### src/rtl/qoa_sample_encoder.sv
// QOA sample encoder: 4-tap LMS prediction, residual quantisation and
// reconstruction, one sample every eight cycles through a sequential FSM.
module qoa_sample_encoder #(
    parameter int WEIGHT_SHIFT = 13
) (
    input  logic        clk,
    input  logic        rst_n,
    input  logic        lms_wr,
    input  logic [2:0]  lms_sel,
    input  logic [15:0] lms_wdata,
    input  logic        s_valid,
    output logic        s_ready,
    input  logic [15:0] s_sample,
    input  logic [3:0]  s_sf,
    output logic        m_valid,
    input  logic        m_ready,
    output logic [2:0]  m_code,
    output logic [15:0] m_recon
);

    typedef enum logic [2:0] {
        IDLE, MAC0, MAC1, MAC2, MAC3, QUANT, UPDATE, OUT
    } state_t;

    state_t state, state_nxt;

    logic signed [15:0] hist [4];
    logic signed [15:0] weight [4];
    logic signed [15:0] hist_eff [4];
    logic signed [15:0] weight_eff [4];

    logic signed [15:0] sample_q;
    logic [3:0]         sf_q;
    logic signed [33:0] acc;
    logic signed [33:0] pred_q;
    logic [2:0]         code_q;

    logic               snap_en;
    logic [2:0]         snap_sel;
    logic signed [15:0] snap_val;

    function automatic logic [11:0] sf_lut(input logic [3:0] i);
        case (i)
            4'd0:  sf_lut = 12'd1;
            4'd1:  sf_lut = 12'd7;
            4'd2:  sf_lut = 12'd21;
            4'd3:  sf_lut = 12'd45;
            4'd4:  sf_lut = 12'd84;
            4'd5:  sf_lut = 12'd138;
            4'd6:  sf_lut = 12'd211;
            4'd7:  sf_lut = 12'd304;
            4'd8:  sf_lut = 12'd421;
            4'd9:  sf_lut = 12'd562;
            4'd10: sf_lut = 12'd731;
            4'd11: sf_lut = 12'd928;
            4'd12: sf_lut = 12'd1157;
            4'd13: sf_lut = 12'd1419;
            4'd14: sf_lut = 12'd1715;
            default: sf_lut = 12'd2048;
        endcase
    endfunction

    function automatic logic [16:0] recip_lut(input logic [3:0] i);
        case (i)
            4'd0:  recip_lut = 17'd65536;
            4'd1:  recip_lut = 17'd9363;
            4'd2:  recip_lut = 17'd3121;
            4'd3:  recip_lut = 17'd1457;
            4'd4:  recip_lut = 17'd781;
            4'd5:  recip_lut = 17'd475;
            4'd6:  recip_lut = 17'd311;
            4'd7:  recip_lut = 17'd216;
            4'd8:  recip_lut = 17'd156;
            4'd9:  recip_lut = 17'd117;
            4'd10: recip_lut = 17'd90;
            4'd11: recip_lut = 17'd71;
            4'd12: recip_lut = 17'd57;
            4'd13: recip_lut = 17'd47;
            4'd14: recip_lut = 17'd39;
            default: recip_lut = 17'd32;
        endcase
    endfunction

    // Dequant magnitudes scaled by 4: 0.75, 2.5, 4.5, 7.
    function automatic logic [4:0] base_lut(input logic [1:0] i);
        case (i)
            2'd0:    base_lut = 5'd3;
            2'd1:    base_lut = 5'd10;
            2'd2:    base_lut = 5'd18;
            default: base_lut = 5'd28;
        endcase
    endfunction

    function automatic logic signed [1:0] sgn(input logic signed [35:0] x);
        if (x > 36'sd0)
            sgn = 2'sd1;
        else if (x < 36'sd0)
            sgn = -2'sd1;
        else
            sgn = 2'sd0;
    endfunction

    // A write accepted alongside a sample must not be seen by that sample,
    // so the overwritten value is kept and substituted until UPDATE.
    always_comb begin
        for (int unsigned i = 0; i < 4; i++) begin
            hist_eff[i]   = hist[i];
            weight_eff[i] = weight[i];
            if (snap_en && snap_sel == {1'b0, 2'(i)})
                hist_eff[i] = snap_val;
            if (snap_en && snap_sel == {1'b1, 2'(i)})
                weight_eff[i] = snap_val;
        end
    end

    logic [1:0]         mac_idx;
    logic signed [31:0] mac_prod;

    always_comb begin
        case (state)
            MAC1:    mac_idx = 2'd1;
            MAC2:    mac_idx = 2'd2;
            MAC3:    mac_idx = 2'd3;
            default: mac_idx = 2'd0;
        endcase
        mac_prod = 32'(hist_eff[mac_idx]) * 32'(weight_eff[mac_idx]);
    end

    logic signed [33:0] pred_c;
    logic signed [34:0] r_full;
    logic signed [17:0] r_sat;
    logic signed [35:0] div_prod;
    logic signed [35:0] n_raw;
    logic signed [35:0] n_adj;
    logic signed [4:0]  n_c;
    logic [4:0]         q_idx;
    logic [2:0]         code_c;

    always_comb begin
        pred_c = acc >>> WEIGHT_SHIFT;
        r_full = 35'(sample_q) - 35'(pred_c);
        if (r_full > 35'sd131071)
            r_sat = 18'sh1FFFF;
        else if (r_full < -35'sd131072)
            r_sat = 18'sh20000;
        else
            r_sat = r_full[17:0];
        div_prod = 36'(r_sat) * $signed({19'd0, recip_lut(sf_q)});
        n_raw    = (div_prod + 36'sd32768) >>> 16;
        n_adj    = n_raw + 36'(sgn(36'(r_sat))) - 36'(sgn(n_raw));
        if (n_adj > 36'sd8)
            n_c = 5'sd8;
        else if (n_adj < -36'sd8)
            n_c = -5'sd8;
        else
            n_c = n_adj[4:0];
        q_idx = n_c + 5'sd8;
        case (q_idx)
            5'd0, 5'd1, 5'd2:    code_c = 3'd7;
            5'd3, 5'd4:          code_c = 3'd5;
            5'd5, 5'd6:          code_c = 3'd3;
            5'd7:                code_c = 3'd1;
            5'd10, 5'd11:        code_c = 3'd2;
            5'd12, 5'd13:        code_c = 3'd4;
            5'd14, 5'd15, 5'd16: code_c = 3'd6;
            default:             code_c = 3'd0;
        endcase
    end

    logic [16:0]        dq_mag_full;
    logic signed [15:0] dq;
    logic signed [34:0] recon_full;
    logic signed [15:0] recon_c;
    logic signed [15:0] delta;

    always_comb begin
        dq_mag_full = 17'(sf_lut(sf_q)) * 17'(base_lut(code_q[2:1])) + 17'd2;
        dq = code_q[0] ? -$signed({1'b0, dq_mag_full[16:2]})
                       :  $signed({1'b0, dq_mag_full[16:2]});
        recon_full = 35'(pred_q) + 35'(dq);
        if (recon_full > 35'sd32767)
            recon_c = 16'sh7FFF;
        else if (recon_full < -35'sd32768)
            recon_c = 16'sh8000;
        else
            recon_c = recon_full[15:0];
        delta = dq >>> 4;
    end

    always_comb begin
        state_nxt = state;
        case (state)
            IDLE:    if (s_valid) state_nxt = MAC0;
            MAC0:    state_nxt = MAC1;
            MAC1:    state_nxt = MAC2;
            MAC2:    state_nxt = MAC3;
            MAC3:    state_nxt = QUANT;
            QUANT:   state_nxt = UPDATE;
            UPDATE:  state_nxt = OUT;
            OUT:     if (m_ready) state_nxt = IDLE;
            default: state_nxt = IDLE;
        endcase
        s_ready = (state == IDLE) && rst_n;
        m_valid = (state == OUT);
    end

    always_ff @(posedge clk or negedge rst_n) begin
        if (!rst_n)
            state <= IDLE;
        else
            state <= state_nxt;
    end

    always_ff @(posedge clk or negedge rst_n) begin
        if (!rst_n) begin
            for (int unsigned i = 0; i < 4; i++) begin
                hist[i]   <= '0;
                weight[i] <= '0;
            end
            sample_q <= '0;
            sf_q     <= '0;
            acc      <= '0;
            pred_q   <= '0;
            code_q   <= '0;
            snap_en  <= 1'b0;
            snap_sel <= '0;
            snap_val <= '0;
            m_code   <= '0;
            m_recon  <= '0;
        end else begin
            case (state)
                IDLE: begin
                    if (s_valid) begin
                        sample_q <= s_sample;
                        sf_q     <= s_sf;
                        acc      <= '0;
                        snap_en  <= lms_wr;
                        snap_sel <= lms_sel;
                        snap_val <= lms_sel[2] ? weight[lms_sel[1:0]] : hist[lms_sel[1:0]];
                    end
                    if (lms_wr) begin
                        if (lms_sel[2])
                            weight[lms_sel[1:0]] <= lms_wdata;
                        else
                            hist[lms_sel[1:0]] <= lms_wdata;
                    end
                end
                MAC0, MAC1, MAC2, MAC3: acc <= acc + 34'(mac_prod);
                QUANT: begin
                    pred_q <= pred_c;
                    code_q <= code_c;
                end
                UPDATE: begin
                    for (int unsigned i = 0; i < 4; i++)
                        weight[i] <= weight[i] + (hist_eff[i][15] ? -delta : delta);
                    for (int unsigned i = 0; i < 3; i++)
                        hist[i] <= hist[i+1];
                    hist[3] <= recon_c;
                    m_code  <= code_q;
                    m_recon <= recon_c;
                    snap_en <= 1'b0;
                end
                default: ;
            endcase
        end
    end

endmodule
### config.mk
export PLATFORM = asap7
export DESIGN_NAME = qoa_sample_encoder
export DESIGN_NICKNAME = d
export VERILOG_FILES = /design/src/rtl/qoa_sample_encoder.sv
export SDC_FILE = /design/constraint.sdc
export NUM_CORES = 2
export LEC_CHECK = 0
export ABC_AREA = 1
export BUFFER_PORTS_ARGS = -buffer_cell BUFx3_ASAP7_75t_R
export CAP_MARGIN = 10
export CORE_AREA = 1 1 43.9 44.1
export CORNER = TC
export CTS_CLUSTER_SIZE = 8
export DETAILED_ROUTE_END_ITERATION = 12
export DIE_AREA = 0 0 44.9 45.1
export GPL_ROUTABILITY_DRIVEN = 0
export SLEW_MARGIN = 40
export SYNTH_ARGS = -nofsm -noshare
export SYNTH_HDL_FRONTEND = slang
export SYNTH_SLANG_ARGS = --single-unit
### constraint.sdc
# times in ps, capacitances in fF
create_clock -name clk -period 2250 [get_ports clk]
set_input_delay 112.5 -clock clk [delete_from_list [all_inputs] [get_ports clk]]
set_output_delay 112.5 -clock clk [all_outputs]
set_load 2 [all_outputs]
# --- Word-level counts from Yosys, hierarchy flattened ---
# Memories as Yosys holds them, arrays and structs flattened. A register that Yosys moved wholly into a read port is not among the register bits.
# Cells that the tools add are included.
classes:
  n_addsub: 14
  multipliers: 3
  div_mod_pow: 0
  magnitude_cmp: 13
  eq_ne: 21
  shift: 0
  muxes: 55
  n_bitwise: 2
  n_reduce_logical: 23
ops:
  columns: ["operator", "n"]
  rows:
  - ["16-bit two-way mux", 25]
  - ["64-bit two-way mux", 4]
  - ["64-bit case mux with 2 select lines", 2]
  - ["16-bit binary-select mux with 2-bit select", 4]
  - ["64-bit bitwise mux", 2]
  - ["34-bit case mux with 2 select lines", 1]
  - ["16-bit adder", 4]
  - ["36-bit by 17-bit adder with 36-bit output (second input constant)", 1]
  - ["18-bit by 18-bit multiplier with 36-bit output", 1]
  - ["18-bit two-way mux", 2]
  - ["34-bit by 32-bit adder with 34-bit output", 1]
  - ["34-bit two-way mux", 1]
  - ["16-bit demux with 2-bit select", 1]
  - ["16-bit by 16-bit multiplier with 32-bit output", 1]
  - ["3-bit == test (second input constant)", 8]
  - ["3-bit case mux with 8 select lines", 1]
  - ["21-bit by 16-bit adder with 22-bit output", 1]
  - ["22-bit by 16-bit greater-than comparator with 1-bit output (second input constant)", 1]
  - ["22-bit by 18-bit greater-than comparator with 1-bit output (second input constant)", 1]
  - ["22-bit by 5-bit greater-than comparator with 1-bit output (second input constant)", 1]
  - ["22-bit by 16-bit less-than comparator with 1-bit output (second input constant)", 1]
  - ["22-bit by 18-bit less-than comparator with 1-bit output (second input constant)", 1]
  - ["22-bit by 4-bit less-than comparator with 1-bit output (second input constant)", 1]
  - ["16-bit by 21-bit subtractor with 22-bit output", 1]
  - ["other kinds (35)", 64]
totals:
  register_bits: 245
  latchBits: 0
  ram_bits: 0
  romBits: 512
  in_bits: 44
  output_inout_bits: 21
  word_cells: 152
  memories: 3
mem_list:
  columns: ["memory", "depth", "word_bits", "read_ports", "rd_clocked_by_memory_dff", "wr", "line_no", "text"]
  rows:
  - ["(no name shown)", 16, 14, 1, 0, 0, "64", "case (i)"]
  - ["(no name shown)", 16, 12, 1, 0, 0, "43", "case (i)"]
  - ["(no name shown)", 32, 3, 1, 1, 0, "158", "case (q_idx)"]

# --- Logic depth before layout (Yosys ltp) ---
logic_depth:
  ltp_word: 14
  ltp_mapped: 55
  ltp_nobuf: 52

# --- Worst setup path before layout ---
# Ideal clock, no wire load.
synth_timing:
  path_type: "register -> register"
  startpoint: "register acc[14]"
  endpoint: "register code_q[1]"
  arrival_ps: 1453.4
  t_required_ps: 2225.4
  path_slack_ps: 772.0
  stages_incl_launch_ff: 50
  path_buffers: 2
  synth_period_minus_slack_ps: 1478.0
  cell_sequence: "DFFASRHQNx1 > BUFx2 > INVx2 > FAx1 > INVx1 > NOR3x1 > OAI21x1 > AOI21x1 > OAI21x1 > OAI21x1 > MAJx2 > FAx1 > OAI21x1 > OAI21x1 > BUFx2 > INVx1 > NOR2x1 > INVx1 > [... 14 more ...] > INVx1 > AOI21x1 > NOR2x1 > OAI21x1 > AOI21x1 > XNOR2x2 > NOR2x1 > NAND3x1 > NOR2x1 > NAND2x1 > NOR2x1 > AOI21x1 > AOI21x1 > OAI21x1 > NAND2x1 > INVx2 > AOI21x1 > OAI21x1"
synth_between:
  elab_chain_cells: 14
  word_cells_on_any_way: 22
synth_lines:
  columns: ["element", "line_no", "text"]
  rows:
  - ["from (decl)", "34", "logic signed [33:0] acc;"]
  - ["from (signal assigned)", "248", "MAC0, MAC1, MAC2, MAC3: acc <= acc + 34'(mac_prod);"]
  - ["16-bit by 21-bit subtractor with 22-bit output *", "141", "r_full = 35'(sample_q) - 35'(pred_c);"]
  - ["22-bit by 18-bit less-than comparator with 1-bit output", "144", "else if (r_full < -35'sd131072)"]
  - ["18-bit two-way mux", "144", null]
  - ["18-bit two-way mux *", "142", "if (r_full > 35'sd131071)"]
  - ["18-bit by 18-bit multiplier with 36-bit output", "148", "div_prod = 36'(r_sat) * $signed({19'd0, recip_lut(sf_q)});"]
  - ["36-bit by 17-bit adder with 36-bit output", "149", "n_raw = (div_prod + 36'sd32768) >>> 16;"]
  - ["20-bit by 1-bit less-than comparator with 1-bit output", "97", "else if (x < 36'sd0)"]
  - ["2-bit two-way mux", "97", null]
  - ["2-bit two-way mux", "95", "if (x > 36'sd0)"]
  - ["21-bit by 2-bit subtractor with 22-bit output *", "150", "n_adj = n_raw + 36'(sgn(36'(r_sat))) - 36'(sgn(n_raw));"]
  - ["22-bit by 4-bit less-than comparator with 1-bit output", "153", "else if (n_adj < -36'sd8)"]
  - ["5-bit two-way mux", "153", null]
  - ["5-bit two-way mux *", "151", "if (n_adj > 36'sd8)"]
  - ["5-bit adder *", "157", "q_idx = n_c + 5'sd8;"]
  - ["to (decl)", "36", "logic [2:0] code_q;"]
# Mark *: on every way between the ends. The rest lies on a longest branch, timed or not.
# A chain may end at the register's enable or synchronous reset.

# --- Worst setup path after layout ---
layout_timing:
  startpoint: "register sample_q[15]"
  endpoint: "register code_q[1]"
layout_between:
  elab_chain_cells: 14
  word_cells_on_any_way: 22
layout_lines:
  columns: ["element", "line_no", "text"]
  rows:
  - ["from (decl)", "32", "logic signed [15:0] sample_q;"]
  - ["from (signal assigned)", "234", "sample_q <= s_sample;"]
  - ["16-bit by 21-bit subtractor with 22-bit output *", "141", null]
  - ["22-bit by 18-bit less-than comparator with 1-bit output", "144", null]
  - ["18-bit two-way mux", "144", null]
  - ["18-bit two-way mux *", "142", null]
  - ["18-bit by 18-bit multiplier with 36-bit output", "148", null]
  - ["36-bit by 17-bit adder with 36-bit output", "149", null]
  - ["20-bit by 1-bit less-than comparator with 1-bit output", "97", null]
  - ["2-bit two-way mux", "97", null]
  - ["2-bit two-way mux", "95", null]
  - ["21-bit by 2-bit subtractor with 22-bit output *", "150", null]
  - ["22-bit by 4-bit less-than comparator with 1-bit output", "153", null]
  - ["5-bit two-way mux", "153", null]
  - ["5-bit two-way mux *", "151", null]
  - ["5-bit adder *", "157", null]
# Marks and branches as above.

==> metrics.txt <==
Clk pin slew, worst setup/hold paths 11 ps; Starting Density 33.8%; dpl hpwl 12400 um; number of remaining DRC errors 0; DR pass1 iterations 4; setup tns final 0 ps; Worst path most repeated cell INVx1; die height 45.1 um; Placed Cells 6037; CTS tree built; crit-path max FO 15; vias in the first global route 42400; most instantiated cells after synthesis 1148 x INVx1, 554 x NOR2x1, 490 x FAx1; most frequent cell after synthesis INVx1; top cell type by total area after synthesis FAx1; hold buffer count at cts 0; Diodes inserted 0; Wirelength per Cell 2.65 um; multi-input logic area 457 um^2; Die Area 0.00202 mm^2; final worst path period share 71.5%; CP max stage delay 103 ps; RSZ-0062 raised after global routing false; root buffer cell BUFx16f; Crit Path Category register to register; Core ar. 0.00184 mm^2; Setup Slack @ Placement 631 ps; Final #Nets 6222; final number of setup-violating endpoints 0; IO Count 65; Register Area 94.0 um^2; Post-CTS Setup Bufs 0; Fillers 8922; area share of the largest cell type after synthesis 16.1%; drt total wl 16100 um; die width 44.9 um; nature of the critical path endpoint register; slowest cell on the critical path DFFASRHQNx1; H-tree depth 2; DR vias 46400; DR vias/cell 7.63; crit start category register; Most used DFF post-synth DFFASRHQNx1; count of final max-slew check failures 0; drt first-iter violations 1188; clk_skew 10.5 ps; Num CTS Buffers 36; first-pass GRT wire length 24300 um; CP delay by family, top adder cells; Worst Max-Slew Pin Slew 186 ps; share of post-route cells with drive strength above 1 24.0%; Post-Syn Area 621 um^2; pin count of the biggest net entering global routing 110; Clock Latency Late Sink 87 ps; area growth from synthesis to layout 5.37%; Mapped Cells 5540; CP Buf/Inv Count 10; final antenna-violating net count 0; fmax 622 MHz; Tot GR Track Use 9.47%; ys async rst share 100%; total global routing overflow 0; status finished clean; largest cells by area after synthesis FAx1 16%, DFFASRHQNx1 15%, XOR2x2 9.1%; setup ws final 642 ps; Yosys Warn Count 1; minimum clock period 1608 ps; Non-Filler Instances 6087; deepest clock path buffer count 3; WP data required 2313 ps; max-cap viol count 0; slew margin rel. 41.9%; Yosys cell types 49; post-cts sizing count 0; Hold/Removal Path Class input port to asynchronous set/reset pin; CTS Sinks 248; Site Rows 159; PortBufs 64; Critical Path AT 1671 ps; post-synthesis sequential area ratio 15.1%; Hold Fails Final Rpt 0; Syn Area/Cell 0.112 um^2; Synth Register Bits 248
[cells by family after synthesis]
kind of cell	count (synthesis)	share of synthesized area (%)
and+or+nand+nor	1772	25.5
adders and majority gates	505	16.4
xor gates and xnor gates	423	10.9
buffers and inverters	1423	11.4
DFF	248	15.1
other	1	0.00704
AOI/OAI and AO/OA	1168	20.6
[state kept, by name, indices dropped and copies added (netlist names), 4 cells and up]
name,count
weight,64
pred_q,21
m_recon,16
acc,34
hist,64
sample_q,16
snap_val,16
sf_q,4
[worst paths after layout]
path	slack, ps	to	start	cells past startpoint
worst max-delay path	642	code_q[1]	sample_q[15]	48
worst min-delay path	30	weight[62]	rst_n	1
worst max register to register	642	code_q[1]	sample_q[15]	48
worst min register to register	57	m_recon[11]	m_recon[11]	1
max in group asynchronous	2013	acc[16]	rst_n	3
min in group clk	53	sample_q[7]	s_sample[7]	2
[stage by stage]
stage          hold WS, ps  util, %  cell area [um^2]
2_1_floorplan         54.9        -               632
3_3_place_gp          57.1     34.4               633
3_5_place_dp          57.2     34.6               636
4_1_cts               28.1     35.5               652
5_1_grt               28.9     35.6               655
6_report              30.4     35.6               655
[final cells by class]
type / count / share of cell area, %
multi-input combinational: 3868 / 69.7
clock buffer: 36 / 2.32
tap: 398 / 1.77
clock inverter: 3 / 0.147
tie: 248 / 1.66
inverter: 1160 / 7.80
timing repair buffer: 126 / 2.22
sequential: 248 / 14.4
[routing by layer]
layer | wire length (um) | track usage, % | part of all wire [%]
M2 | 5690 | 21.8 | 35
M3 | 8390 | 20.6 | 52
M4 | 1650 | 1.90 | 10
M5 | 404 | 1.53 | 2.5
M6 | 1 | 0 | 0.0062
M7 | 0 | 0.0162 | 0
[placed cells by master (no fill, tap or decap), types with 15 or more instances in the layout]
master	Yosys	final
FAx1	490	490
MAJx2	15	15
BUFx3	4	99
XOR2x2	352	352
AO221x1	55	55
XNOR2x2	64	64
AND3x1	174	174
AO32x1	93	93
AO21x1	391	390
BUFx24	0	32
OR2x2	37	37
AOI22x1	43	43
DFFASRHQNx1	248	248
NAND3x1	20	20
OA21x2	92	92
OR3x1	52	52
OA211x2	126	126
INVx2	10	16
NAND2x1	424	424
AO22x1	52	52
NOR2x1	554	554
AND2x2	467	467
OAI21x1	141	141
AOI21x1	154	154
TIEHIx1	1	248
INVx1	1148	1142
Power is left out: the tool's default activity adds up to more than one toggle a clock period on the data nets, which glitch-free logic cannot reach.
